File: src/rtl/regfile_operand_fetch.sv
// Operand fetch stage: issues RegisterFile reads/writes, tracks pending destinations
// in a scoreboard and presents operands to execute through a valid/ready handshake.
//
// state  | meaning
// S_IDLE | nothing held, out_valid low
// S_READ | read issued last cycle, operands come straight from rf_read_data
// S_HOLD | operands captured locally, waiting for out_ready
module regfile_operand_fetch #(
    parameter int DATA_WIDTH = 32,
    parameter int NUM_REGS   = 16,
    parameter int SEL_WIDTH  = 4
) (
    input  logic                  clk,
    input  logic                  rst_n,
    input  logic                  in_valid,
    output logic                  in_ready,
    input  logic [SEL_WIDTH-1:0]  in_sel_ra,
    input  logic [SEL_WIDTH-1:0]  in_sel_rb,
    input  logic [SEL_WIDTH-1:0]  in_sel_rc,
    input  logic                  in_dest_en,
    input  logic [SEL_WIDTH-1:0]  in_dest_sel,
    output logic                  out_valid,
    input  logic                  out_ready,
    output logic [DATA_WIDTH-1:0] out_data_ra,
    output logic [DATA_WIDTH-1:0] out_data_rb,
    output logic [DATA_WIDTH-1:0] out_data_rc,
    output logic                  out_dest_en,
    output logic [SEL_WIDTH-1:0]  out_dest_sel,
    input  logic                  wb_valid,
    input  logic [SEL_WIDTH-1:0]  wb_sel,
    input  logic [DATA_WIDTH-1:0] wb_data,
    input  logic                  flush,
    output logic [SEL_WIDTH-1:0]  rf_read_sel_ra,
    output logic [SEL_WIDTH-1:0]  rf_read_sel_rb,
    output logic [SEL_WIDTH-1:0]  rf_read_sel_rc,
    input  logic [DATA_WIDTH-1:0] rf_read_data_ra,
    input  logic [DATA_WIDTH-1:0] rf_read_data_rb,
    input  logic [DATA_WIDTH-1:0] rf_read_data_rc,
    output logic                  rf_write_en,
    output logic [SEL_WIDTH-1:0]  rf_write_sel,
    output logic [DATA_WIDTH-1:0] rf_write_data,
    output logic                  sb_err
);

    typedef enum logic [1:0] {S_IDLE, S_READ, S_HOLD} state_t;

    state_t                state_q, state_d;
    logic [NUM_REGS-1:0]   pending_q, pending_d, pend_eff;
    logic [SEL_WIDTH-1:0]  held_ra_q, held_ra_d, held_rb_q, held_rb_d, held_rc_q, held_rc_d;
    logic                  dest_en_q, dest_en_d;
    logic [SEL_WIDTH-1:0]  dest_sel_q, dest_sel_d;
    logic [DATA_WIDTH-1:0] hold_ra_q, hold_ra_d, hold_rb_q, hold_rb_d, hold_rc_q, hold_rc_d;
    logic                  sb_err_q, sb_err_d;
    logic                  hazard, accept;

    assign rf_write_en   = wb_valid && (wb_sel != '0);
    assign rf_write_sel  = wb_sel;
    assign rf_write_data = wb_data;

    // The RegisterFile forwards same-cycle writes, so a source retiring now is safe to read.
    always_comb begin
        for (int i = 0; i < NUM_REGS; i++) begin
            pend_eff[i] = pending_q[i] && !(wb_valid && (wb_sel == SEL_WIDTH'(i)));
        end
    end

    assign hazard   = in_valid && (pend_eff[in_sel_ra] || pend_eff[in_sel_rb] ||
                      pend_eff[in_sel_rc] || (in_dest_en && pend_eff[in_dest_sel]));
    assign in_ready = rst_n && !hazard && !flush && ((state_q == S_IDLE) || out_ready);
    assign accept   = in_valid && in_ready;

    always_ff @(posedge clk or negedge rst_n) begin
        if (!rst_n) begin
            state_q    <= S_IDLE;
            pending_q  <= '0;
            held_ra_q  <= '0;
            held_rb_q  <= '0;
            held_rc_q  <= '0;
            dest_en_q  <= 1'b0;
            dest_sel_q <= '0;
            hold_ra_q  <= '0;
            hold_rb_q  <= '0;
            hold_rc_q  <= '0;
            sb_err_q   <= 1'b0;
        end else begin
            state_q    <= state_d;
            pending_q  <= pending_d;
            held_ra_q  <= held_ra_d;
            held_rb_q  <= held_rb_d;
            held_rc_q  <= held_rc_d;
            dest_en_q  <= dest_en_d;
            dest_sel_q <= dest_sel_d;
            hold_ra_q  <= hold_ra_d;
            hold_rb_q  <= hold_rb_d;
            hold_rc_q  <= hold_rc_d;
            sb_err_q   <= sb_err_d;
        end
    end

    always_comb begin
        state_d = state_q;
        if (flush) begin
            state_d = S_IDLE;
        end else begin
            case (state_q)
                S_IDLE:  state_d = accept ? S_READ : S_IDLE;
                S_READ:  state_d = !out_ready ? S_HOLD : (accept ? S_READ : S_IDLE);
                S_HOLD:  state_d = !out_ready ? S_HOLD : (accept ? S_READ : S_IDLE);
                default: state_d = S_IDLE;
            endcase
        end
    end

    always_comb begin
        out_valid      = (state_q != S_IDLE);
        out_data_ra    = '0;
        out_data_rb    = '0;
        out_data_rc    = '0;
        if (state_q == S_READ) begin
            out_data_ra = rf_read_data_ra;
            out_data_rb = rf_read_data_rb;
            out_data_rc = rf_read_data_rc;
        end else if (state_q == S_HOLD) begin
            out_data_ra = hold_ra_q;
            out_data_rb = hold_rb_q;
            out_data_rc = hold_rc_q;
        end
        out_dest_en    = dest_en_q;
        out_dest_sel   = dest_sel_q;
        sb_err         = sb_err_q;
        rf_read_sel_ra = accept ? in_sel_ra : held_ra_q;
        rf_read_sel_rb = accept ? in_sel_rb : held_rb_q;
        rf_read_sel_rc = accept ? in_sel_rc : held_rc_q;
    end

    always_comb begin
        held_ra_d  = held_ra_q;
        held_rb_d  = held_rb_q;
        held_rc_d  = held_rc_q;
        dest_en_d  = dest_en_q;
        dest_sel_d = dest_sel_q;
        hold_ra_d  = hold_ra_q;
        hold_rb_d  = hold_rb_q;
        hold_rc_d  = hold_rc_q;
        pending_d  = pending_q;
        sb_err_d   = sb_err_q;
        if (accept) begin
            held_ra_d  = in_sel_ra;
            held_rb_d  = in_sel_rb;
            held_rc_d  = in_sel_rc;
            dest_en_d  = in_dest_en;
            dest_sel_d = in_dest_sel;
        end
        // Capture before a later writeback can change the register under the held select.
        if ((state_q == S_READ) && !out_ready) begin
            hold_ra_d = rf_read_data_ra;
            hold_rb_d = rf_read_data_rb;
            hold_rc_d = rf_read_data_rc;
        end
        if (wb_valid) begin
            if (pending_q[wb_sel]) pending_d[wb_sel] = 1'b0;
            else                   sb_err_d = 1'b1;
        end
        if (accept && in_dest_en && (in_dest_sel != '0)) begin
            pending_d[in_dest_sel] = 1'b1;
        end
        pending_d[0] = 1'b0;
    end

endmodule

File: config.mk
export PLATFORM = ihp-sg13g2
export DESIGN_NAME = regfile_operand_fetch
export DESIGN_NICKNAME = d
export VERILOG_FILES = /design/src/rtl/regfile_operand_fetch.sv
export SDC_FILE = /design/constraint.sdc
export NUM_CORES = 1
export LEC_CHECK = 0
export BUFFER_PORTS_ARGS = -buffer_cell sg13g2_buf_2
export CORE_MARGIN = 25
export CORE_UTILIZATION = 37
export DETAILED_ROUTE_END_ITERATION = 12
export SYNTH_ARGS = -nofsm -noshare
export SYNTH_HDL_FRONTEND = slang
export SYNTH_SLANG_ARGS = --single-unit
export TNS_END_PERCENT = 30
File: constraint.sdc
create_clock -name clk -period 5 [get_ports clk]
set_clock_uncertainty 0.15 [all_clocks]
set_input_delay 1 -clock clk [delete_from_list [all_inputs] [get_ports clk]]
set_output_delay 1 -clock clk [all_outputs]
set_load 0.005 [all_outputs]
# After elaboration in Yosys (flattened, before gate mapping)
# Index checks and enable logic that the tools add are counted.
# Widths: inputs -> output; s select.
[word_totals] register_bits=131 out_inout_bits=153 elab_cells=139 in_bits=155
[classes] mux=30 n_reduce_logical=70 n_eq_ne=17 magnitude_cmp=7 bitwise=4
[op_table] operator="$mux 32" count=6
[op_table] operator="$mux 16" count=3
[op_table] operator="$logic_and 1x1->1" count=42
[op_table] operator="$eq 4x4->1 const B" count=8
[op_table] operator="$lt 4x5->1 const B" count=5
[op_table] operator="$bmux 1 s4" count=5
[op_table] operator="$logic_not 1->1" count=18
[op_table] operator="$and 16x16->16" count=1
[op_table] operator="$eq 4x3->1 const B" count=4
[op_table] operator="$not 16->16" count=1
[op_table] operator="$or 16x16->16" count=1
[op_table] operator="$mux 4" count=3
[op_table] operator="$demux 1 s4" count=2
[op_table] operator="$eq 4x2->1 const B" count=2
[op_table] operator="$ge 4x1->1 const B" count=2
[op_table] operator="$mux 1" count=8
[op_table] operator="$reduce_bool 4->1" count=2
[op_table] operator="$eq 4x1->1 const B" count=1
[op_table] operator="$logic_or 1x1->1" count=4
[op_table] operator="$mux 2" count=2
[op_table] operator="$pmux 2 s2" count=1
[op_table] operator="$eq 2x1->1 const B" count=1
[op_table] operator="$eq 2x2->1 const B" count=1
[op_table] operator="$logic_not 2->1" count=1
[op_table] operator="4 further kinds" count=4

# Logic depth before layout (Yosys ltp)
# Gate-level depths: netlist of the first run.
[depth] depth_word=19 depth_mapped=12 mapped_depth_nobuf=8

# Least setup slack after synthesis of the first run
# OpenSTA, ideal clock, no wires.
[synth_path] kind="in2out" from="input port wb_sel[1]" to="output port rf_read_sel_ra[0]" setup_slack_ns=1.473 arrival_ns=2.377 path_buffers=4 cell_stages=12 required_ns=3.850 cell_sequence="buf_4 or2_1 buf_1 o21ai_1 mux2_1 mux4_1 nand2_1 a221oi_1 nand3_1 buf_4 buf_8 mux2_1"
[synth_between] elab_chain_len=16 word_cells_on_any_way=79 cone_classes="eq/ne (15); mux (9); reduce/logical (55)"
[synth_lines] item="start: declaration" line_no="30" text="input logic [SEL_WIDTH-1:0] wb_sel,"
[synth_lines] item="$eq 4x1->1, or another cell as far along" line_no="63" text="pend_eff[i] = pending_q[i] && !(wb_valid && (wb_sel == SEL_WIDTH'(i)));"
[synth_lines] item="$logic_and 1x1->1" line_no="63"
[synth_lines] item="$logic_not 1->1" line_no="63"
[synth_lines] item="$logic_and 1x1->1" line_no="63"
[synth_lines] item="$bmux 1 s4" line_no="67" text="assign hazard = in_valid && (pend_eff[in_sel_ra] || pend_eff[in_sel_rb] ||"
[synth_lines] item="$mux 1 (not written as such)" line_no="67"
[synth_lines] item="$logic_or 1x1->1 (2 in a row)" line_no="67"
[synth_lines] item="$logic_or 1x1->1 *" line_no="68" text="pend_eff[in_sel_rc] || (in_dest_en && pend_eff[in_dest_sel]));"
[synth_lines] item="$logic_and 1x1->1 *" line_no="67"
[synth_lines] item="$logic_not 1->1 *" line_no="69" text="assign in_ready = rst_n && !hazard && !flush && ((state_q == S_IDLE) || out_ready);"
[synth_lines] item="$logic_and 1x1->1 * (3 in a row)" line_no="69"
[synth_lines] item="$logic_and 1x1->1 *" line_no="70" text="assign accept = in_valid && in_ready;"
[synth_lines] item="$mux 4 *"
[synth_lines] item="end: declaration" line_no="33" text="output logic [SEL_WIDTH-1:0] rf_read_sel_ra,"
# Every way passes the cells marked *; elsewhere a longest branch is shown, timed or not. The select of a mux whose other input is x is not followed.

# Worst setup path in the final report of the first run
[layout_path] from="input port wb_sel[1]" to="output port rf_read_sel_rb[1]"
[layout_between] elab_chain_len=16 word_cells_on_any_way=79 cone_classes="eq/ne (15); mux (9); reduce/logical (55)"
[layout_lines] item="$eq 4x1->1, or another cell as far along" line_no="63"
[layout_lines] item="$logic_and 1x1->1" line_no="63"
[layout_lines] item="$logic_not 1->1" line_no="63"
[layout_lines] item="$logic_and 1x1->1" line_no="63"
[layout_lines] item="$bmux 1 s4" line_no="67"
[layout_lines] item="$mux 1 (not written as such)" line_no="67"
[layout_lines] item="$logic_or 1x1->1 (2 in a row)" line_no="67"
[layout_lines] item="$logic_or 1x1->1 *" line_no="68"
[layout_lines] item="$logic_and 1x1->1 *" line_no="67"
[layout_lines] item="$logic_not 1->1 *" line_no="69"
[layout_lines] item="$logic_and 1x1->1 * (3 in a row)" line_no="69"
[layout_lines] item="$logic_and 1x1->1 *" line_no="70"
[layout_lines] item="$mux 4 *"
[layout_lines] item="end: declaration" line_no="34" text="output logic [SEL_WIDTH-1:0] rf_read_sel_rb,"
# Marked as above.

==> metrics, run 1 <==
status finished, violations left; failing checks max-fanout violations; CTS root buf buf_8; final hold slack 0.1365 ns; I/O pin cnt 308; WL/cell 32.95 um; fin. max-slew vios 0; nature of the critical path endpoint primary output; WP data required 3.85 ns; #FFs+latches synth 131; Synth Flop Type dfrbpq_1; max incr delay on CP 0.46 ns; Initial Utilization 0.3794; PortBufs approximately 240; Die Y 235.2 um; hold-critical path depth 1; Seq/Total Area, Yosys 0.5059; Core Footprint 0.03344 sq mm; Max Cap Viol 0; Worst EP arrival 3.27 ns; worst-path maximum fanout 8; Post-Synthesis Cells 693; post-CTS setup buffers 0; initial DRC count 382; worst-margin pin slew 0.4856 ns; HP Class flip-flop to flip-flop; Setup CP Type primary input to primary output; clock latency on the worst-skew pair 0.37 ns; die area 0.05532 sq mm; XOR/XNOR Fraction of Synth Area 0; Net Count, Synth 848; Final ANT Viol Nets 0; CTS tree done; reg2reg path depth 7; share of cells above drive strength 1 0.3025; multi-input logic area 0.004991 sq mm; maximum clock path buffer count 3; final WL 32030 um; Area contributors post-synth dfrbpq_1 51%, mux2_1 18%, a22oi_1 8.7%; main combinational cell family by area after synthesis multiplexers; number of global-route vias before repair 6457; YS warnings 1; min Tclk post-route 4.420 ns; Worst VDD drop 2.591 mV; TritonCTS Buffers 49; pin count of the biggest net entering global routing 17; Setup TNS 0 ns; global-route wire length before repair 47100 um; core occupancy in the finished layout 0.4853; Reg area around 0.0064 sq mm; simple-gate share of the synthesized area 0.06136; Pwr per Cell Area roughly 220 mW/mm^2; synthesized cell area 0.01269 sq mm; setup slack after layout 0.5802 ns; total grt overflow 0; Die X 235.2 um; max-fanout violation count 1; GRT Resource Usage Total 0.07600; final setup vio count 0; Leak Pwr 1.198 uW; period utilisation layout 0.8840; # diodes 0; initial antenna violation count 0; via density per instance between 6 and 7; synthesized area per cell ~18 sq um; dpl ws 0.6322 ns; DRC 0; Reg clk slew, reported paths 0.02 ns; fraction of synthesized area in multiplexers 0.2145; Final Hold Fails 0; Syn-to-layout area delta 27.90%; worst-path cell chain buf_2, buf_1, nand2b_1, o21ai_1, mux2_1, mux4_1, nand2_1, a221oi_1, nand3_1, buf_2, mux2_1, buf_2; slowest stage cell on the critical path nand3_1; hpwl dp 25840 um; Synth cell types 24; relative slew slack 0.8063; vias between 6000 and 7000; clock sinks roughly 130; Layout fillers roughly 1900; htree depth 5; TAP cells 0; compound-cell area share of the yosys netlist 0.1173; nets@finish 1126; routability cong. approximately 0.56; Area after DPL 0.01471 sq mm; fmax 226.3 MHz; cts hold-fix bufs 0; Design Area, Final 0.01623 sq mm; 1st-pass router iterations 4; Yosys top cell area share 0.5059; area leader, netlist dfrbpq_1; most frequent CP cell buf_2; cts repair resizes 0; RSZ-0062 raised after global routing no; row count 48; crit start category primary input
-- stage by stage --
step / std cells / power (uW)
floorplan: 693 / 2071
global placement: 920 / 2227
detailed placement: 920 / 2232
CTS: 972 / 3587
global route: 972 / 3692
finish: 972 / 3566
-- per-layer routing --
metal | track usage | vias up | wire [um]
Metal2 | 0.1758 | 2844 | 15680
Metal5 | 0 | - | 2
Metal3 | 0.1313 | 147 | 15400
Metal1 | - | 3045 | -
Metal4 | 0.001268 | 2 | 949
-- state kept, by name (all words and copies together), names as in the netlist --
register	count
hold_ra_q	32
hold_rb_q	32
hold_rc_q	32
pending_q	15
held_ra_q	4
held_rb_q	4
held_rc_q	4
out_dest_sel	4
state_q	2
out_dest_en	1
sb_err	1
-- critical path: cells and delay by family --
family / cells / cell delay, ns
AO/OA/AOI/OAI: 2 / 0.49
buffers and inverters: 4 / 0.53
multiplexers: 3 / 0.52
AND/OR/NAND/NOR: 3 / 0.73
-- cells in the mapped netlist (5+ instances only) --
cell type,count
dfrbpq_1,131
mux2_1,129
inv_1,106
a22oi_1,102
buf_1,80
o21ai_1,29
nand2_1,19
nor2_1,14
nor2b_1,13
mux4_1,10
nand3_1,10
nand2b_1,7
and2_1,6
or2_1,6
a21oi_1,5
a221oi_1,5
nand4_1,5
-- kinds of logic after synthesis --
| logic type | count (synthesis) |
|---|---|
| AOI/OAI and AO/OA | 141 |
| buffers and inverters | 193 |
| DFF | 131 |
| muxes | 139 |
| and+or+nand+nor | 89 |
-- layout make-up --
cell class,instances,area share
repair buffers,314,0.1678
clock buffers,49,0.09268
inverters,106,0.03555
flip-flops and latches,131,0.3954
multi-input cells,369,0.3075
clock inverters,3,0.001006
-- where the power goes --
group | switching, uW | internal, uW
clock network | 393 | 949
registers | 91.0 | 1790
logic | 132 | 214
-- path summary, 6_finish.rpt --
path	from	end	slack (ns)
worst max-delay path	wb_sel[1]	rf_read_sel_rb[1]	0.58
max in group asynchronous	rst_n	hold_rc_q[12]	2.76
worst min register to register	sb_err	sb_err	0.14
worst max register to register	state_q[0]	hold_rc_q[3]	2.43
worst min-delay path	sb_err	sb_err	0.14
min in group asynchronous	rst_n	hold_ra_q[13]	0.72
-- cells in the final DEF (no fill, tap or decap), drive strengths merged, types with 6 or more instances in the layout --
| cell type | Yosys | routed |
|---|---|---|
| nor2 | 14 | 14 |
| buf | 87 | 363 |
| mux4 | 10 | 10 |
| nand3 | 10 | 10 |
| or2 | 6 | 6 |
| dfrbpq | 131 | 131 |
| mux2 | 129 | 129 |
| and2 | 6 | 6 |
| nand2b | 7 | 7 |
| nand2 | 19 | 19 |
| inv | 106 | 109 |
| a22oi | 102 | 102 |
| o21ai | 29 | 29 |
| nor2b | 13 | 13 |
(Power assumes the default switching activity.)
==> inputs of run 2 (changes only) <==
- ABC_AREA: default -> 1
- SKIP_CTS_REPAIR_TIMING: default -> 1
==> metrics, run 2 <==
status finished, violations left; failing checks max-fanout violations; Net Count, Synth between 1000 and 1500; final WL about 35000 um; top-count cell post-synth nand2_1; fraction of synthesized area in multiplexers 0.1287; area leader, netlist dfrbpq_1; YS warnings 1; nature of the critical path endpoint primary output; # diodes 0; WL/cell between 20 and 30 um; Area after DPL 0.01554 sq mm; Final ANT Viol Nets 0; most frequent cells in the layout 244 x buf_2, 186 x nand2_1, 137 x inv_1, 131 x dfrbpq_1, 106 x o21ai_1; Yosys top cell area share 0.4741; number of global-route vias before repair approximately 7300; row count 50; period utilisation layout 0.8391; htree depth 5; Area contributors post-synth dfrbpq_1 47%, mux2_1 13%, nand2_1 10%; via density per instance 5.771; CTS root buf buf_8; Synth Flop Type dfrbpq_1; GRT Resource Usage Total 0.07841; TritonCTS Buffers 49; initial antenna violation count 0; share of cells above drive strength 1 0.2602; synthesized cell area roughly 0.014 sq mm; DRC 0; max-fanout violation count 1; commonest non-fill, non-tap cell in the layout buf_2; RSZ-0062 raised after global routing no; nets@finish 1353; min Tclk post-route between 4 and 5 ns; placed instance count around 1100; R2R Setup Slk 2.80 ns; fmax 238.3 MHz; Die X 241.3 um; HP Class flip-flop to flip-flop; Leak Pwr ~1.3 uW; vias 6919; multi-input logic area 0.005581 sq mm; relative slew slack 0.8336; hpwl dp 28570 um; synthesized area per cell 14.93 sq um; Worst EP arrival 3.05 ns; Synth top cells by count 186 x nand2_1, 134 x inv_1, 131 x dfrbpq_1, 106 x o21ai_1, 96 x mux2_1; Setup TNS 0 ns; routability cong. 0.6074; CTS tree done; Reg area between 0.006 and 0.007 sq mm; crit start category primary input; pin count of the biggest net entering global routing 17; total grt overflow 0; clock sinks 131; clock latency on the worst-skew pair between 0.3 and 0.4 ns; 1st-pass router iterations 4; Final Hold Fails 0; PortBufs 243; Max Cap Viol 0; Reg clk slew, reported paths around 0.020 ns; Die Y 241.3 um; TAP cells 0; die area 0.05821 sq mm; global-route wire length before repair 51820 um; simple-gate share of the synthesized area 0.1860; core occupancy in the finished layout 0.4738; Synth cell types 25; initial DRC count just under 400; leading registers by flop count hold_ra_q: 32 flops, hold_rb_q: 32 flops, hold_rc_q: 32 flops; final setup vio count 0; Post-Synthesis Cells ~910; Core Footprint 0.03602 sq mm; Syn-to-layout area delta 26.06%; Initial Utilization 0.3759; PnR Total Power 3583 uW; main combinational cell family by area after synthesis simple AND/OR/NAND/NOR gates; compound-cell area share of the yosys netlist 0.09756; worst-margin pin slew about 0.42 ns; XOR/XNOR Fraction of Synth Area 0; WP data required 3.85 ns; Layout fillers 2156; maximum clock path buffer count 3; Worst VDD drop 3.339 mV; Setup CP Type primary input to primary output; Design Area, Final ~0.017 sq mm; worst-path maximum fanout 8; Seq/Total Area, Yosys 0.4741; I/O pin cnt 308; Pwr per Cell Area 210.0 mW/mm^2; fin. max-slew vios 0; Post-Layout Cell Count 1199; #FFs+latches synth about 130
-- run 2: changes by cell type in the layout (fill, tap and decap cells not counted), sizes merged, moves of 9 or more --
cell / before / now
o21ai: 29 / 106
nand2: 19 / 190
nor2: 14 / 57
mux2: 129 / 96
mux4: 10 / 0
a22oi: 102 / 7
nand4: 5 / 17
a21oi: 5 / 27
buf: 363 / 372
nand3: 10 / 31
inv: 109 / 141
-- run 2: metrics by stage --
stage	setup slack, ns	hold slack (ns)
after floorplan	1.625	0.1209
after global placement	0.9138	0.1220
after detailed placement	0.8605	0.1281
after CTS	0.8603	0.1367
after global routing	0.5833	0.1529
final	0.8044	0.1375
-- run 2: layout make-up --
class	instances	area share
Clock buffer	49	0.08814
Clock inverter	3	0.0009569
Inverter	138	0.04444
Multi-Input combinational cell	555	0.3271
Sequential cell	131	0.3761
Timing Repair Buffer	323	0.1633
-- run 2: kinds of logic after synthesis --
group / after synthesis
AND/OR/NAND/NOR: 316
buffers and inverters: 221
AO/OA/AOI/OAI: 143
flip-flops: 131
multiplexers: 96
-- run 2: worst paths after layout --
path,from,to,cells after the start
setup / recovery,wb_valid,rf_read_sel_rc[2],18
hold / removal,sb_err,sb_err,1
setup reg to reg,state_q[0],hold_rc_q[2],9
hold reg to reg,sb_err,sb_err,1
max in group asynchronous,rst_n,hold_ra_q[2],8
min in group asynchronous,rst_n,hold_ra_q[16],1
-- run 2: critical path, stage by stage --
cell and delay, ns:
buf_2 0.06, buf_1 0.16, nand3_1 0.23, o21ai_1 0.25, nand2_1 0.10, nand3_1 0.06
nand3_1 0.07, nand3_1 0.05, nand2_1 0.05, nor2_1 0.09, nand2_2 0.08, nor3_2 0.14
buf_1 0.16, buf_1 0.13, buf_1 0.16, nor2_1 0.06, a21oi_1 0.09, buf_2 0.10
-- run 2: report_power, final --
| group | total [uW] | switching (uW) | internal [uW] |
|---|---|---|---|
| logic | 397 | 192 | 205 |
| clock network | 1340 | 391 | 948 |
| registers | 1850 | 75.1 | 1770 |
-- run 2: per-layer routing --
metal	vias to the layer above	part of all wire	global-route usage	routed length, um
Metal5	-	0.000057	0	2
Metal4	2	0.025	0.0009707	861
Metal3	140	0.49	0.1364	17200
Metal1	3560	-	-	-
Metal2	3217	0.48	0.1805	17000
==> inputs of run 3 (changes only) <==
- ABC_AREA: 1 -> 0
- clock period: 5 -> 4.29 ns (I/O delays scaled with it)
==> metrics, run 3 (synthesis gave the netlist of run 1 again) <==
share of cells above drive strength 1 0.3005; nature of the critical path endpoint primary output; Max Cap Viol 0; status finished, violations left; period utilisation layout 0.9199; relative slew slack 0.8059; I/O pin cnt between 300 and 400; routability cong. 0.5731; commonest non-fill, non-tap cell in the layout buf_2; initial antenna violation count 0; leading registers by flop count hold_ra_q: 32 flops, hold_rb_q: 32 flops, hold_rc_q: 32 flops; R2R Setup Slk 2.02 ns; Reg clk slew, reported paths 0.02 ns; hpwl dp about 26000 um; worst-margin pin slew 0.4868 ns; initial DRC count 309; sequential power share 0.528; Worst EP arrival about 2.9 ns; placed instance count 923; sw power about 710 uW; clock sinks 131; number of global-route vias before repair 6471; total grt overflow 0; Pwr per Cell Area ~250 mW/mm^2; RSZ-0062 raised after global routing no; final setup vio count 0; pin count of the biggest net entering global routing 17; Final Hold Fails 0; fmax around 250 MHz; Reg area 0.006418 sq mm; via density per instance 6.202; crit start category primary input; TritonCTS Buffers 49; Worst VDD drop 2.899 mV; PortBufs 243; Final ANT Viol Nets 0; WL/cell 32.59 um; nets@finish 1129; clock latency on the worst-skew pair 0.37 ns; multi-input logic area 0.004991 sq mm; Setup TNS 0 ns; most frequent cells in the layout 244 x buf_2, 131 x dfrbpq_1, 129 x mux2_1, 109 x inv_1, 102 x a22oi_1; die area 0.05532 sq mm; Gate power share 0.098; TAP cells 0; WP data required 3.28 ns; vias between 6000 and 7000; Critical Path Sink rf_read_sel_rb[0]; final WL 31780 um; reg2reg path depth 6; failing checks max-fanout violations; Layout fillers 1890; Core Footprint 0.03344 sq mm; worst r2r src state_q[0]; 1st-pass router iterations 4; Die Y 235.2 um; Die X ~240 um; CTS root buf buf_8; Area after DPL approximately 0.015 sq mm; fin. max-slew vios 0; GRT Resource Usage Total 0.07536; Post-Layout Cell Count 975; min Tclk post-route 3.947 ns; DRC 0; Critical Path Source wb_sel[3]; htree depth 5; Initial Utilization 0.3794; global-route wire length before repair 46700 um; maximum clock path buffer count 3; row count 48; worst-path maximum fanout 7; Sw Ratio 0.1703; max-fanout violation count 1; HP Class flip-flop to flip-flop; Design Area, Final 0.01625 sq mm; # diodes 0; final hold slack 0.1333 ns; CTS tree done; Worst R2R End hold_ra_q[1]; Syn-to-layout area delta 28.05%; PnR Total Power 4142 uW; internal power 3436 uW; Clock power frac 0.375; Setup CP Type primary input to primary output; Leak Pwr 1.198 uW
run 3: changes by cell type in the layout (fill, tap and decap cells not counted), moves of 8 or more:
cell,change
nor2_2,-8
nor2b_1,+10
nand2_1,-167
nor2_1,-35
a22oi_1,+95
mux2_1,+33
mux4_1,+10
nand4_1,-12
nand3_1,-21
inv_1,-28
a21oi_1,-22
o21ai_1,-77
run 3: final cells by class:
class,count,share of cell area
Timing Repair Buffer,317,0.1688
Clock buffer,49,0.09256
Multi-Input combinational cell,369,0.3072
Clock inverter,3,0.001005
Inverter,106,0.03551
Sequential cell,131,0.3949
run 3: metrics by stage:
step / utilization / worst slack (ns)
2_1_floorplan: - / 1.047
3_3_place_gp: 0.4404 / 0.4394
3_5_place_dp: 0.4404 / 0.3476
4_1_cts: 0.4859 / 0.3524
5_1_grt: 0.4859 / 0.1632
6_report: 0.4859 / 0.3434
run 3: power groups by stage:
stage | Combinational [uW] | Sequential (uW) | Clock (uW)
6_report | 404 | 2190 | 1550
5_1_grt | 442 | 2210 | 1640
3_5_place_dp | 410 | 2190 | 0
2_1_floorplan | 253 | 2160 | 0
4_1_cts | 408 | 2190 | 1570
3_3_place_gp | 399 | 2190 | 0
run 3: worst max-delay path, cell delays in order:
cell and delay, ns:
buf_2 0.10, nand3b_1 0.29, o21ai_1 0.31, or2_1 0.14
mux4_1 0.16, nand2b_1 0.07, a221oi_1 0.20, nand3_1 0.31
buf_1 0.23, mux2_1 0.18, buf_2 0.09
run 3: how the worst min path moves through the flow:
| stage | start | endpoint | slack, ns | depth (start not counted) |
|---|---|---|---|---|
| 6_report | sb_err | sb_err | 0.13 | 1 |
| 3_3_place_gp | sb_err | sb_err | 0.13 | 1 |
| 2_1_floorplan | sb_err | sb_err | 0.12 | 1 |
| 3_5_place_dp | sb_err | sb_err | 0.13 | 1 |
| 4_1_cts | sb_err | sb_err | 0.14 | 1 |
| 5_1_grt | sb_err | sb_err | 0.16 | 1 |
run 3: per-layer routing:
layer	vias to the layer above	global-route usage	wire length, um
Metal3	118	0.1318	15330
Metal5	-	0	0
Metal2	2870	0.1722	15540
Metal1	3059	-	-
Metal4	0	0.001348	914
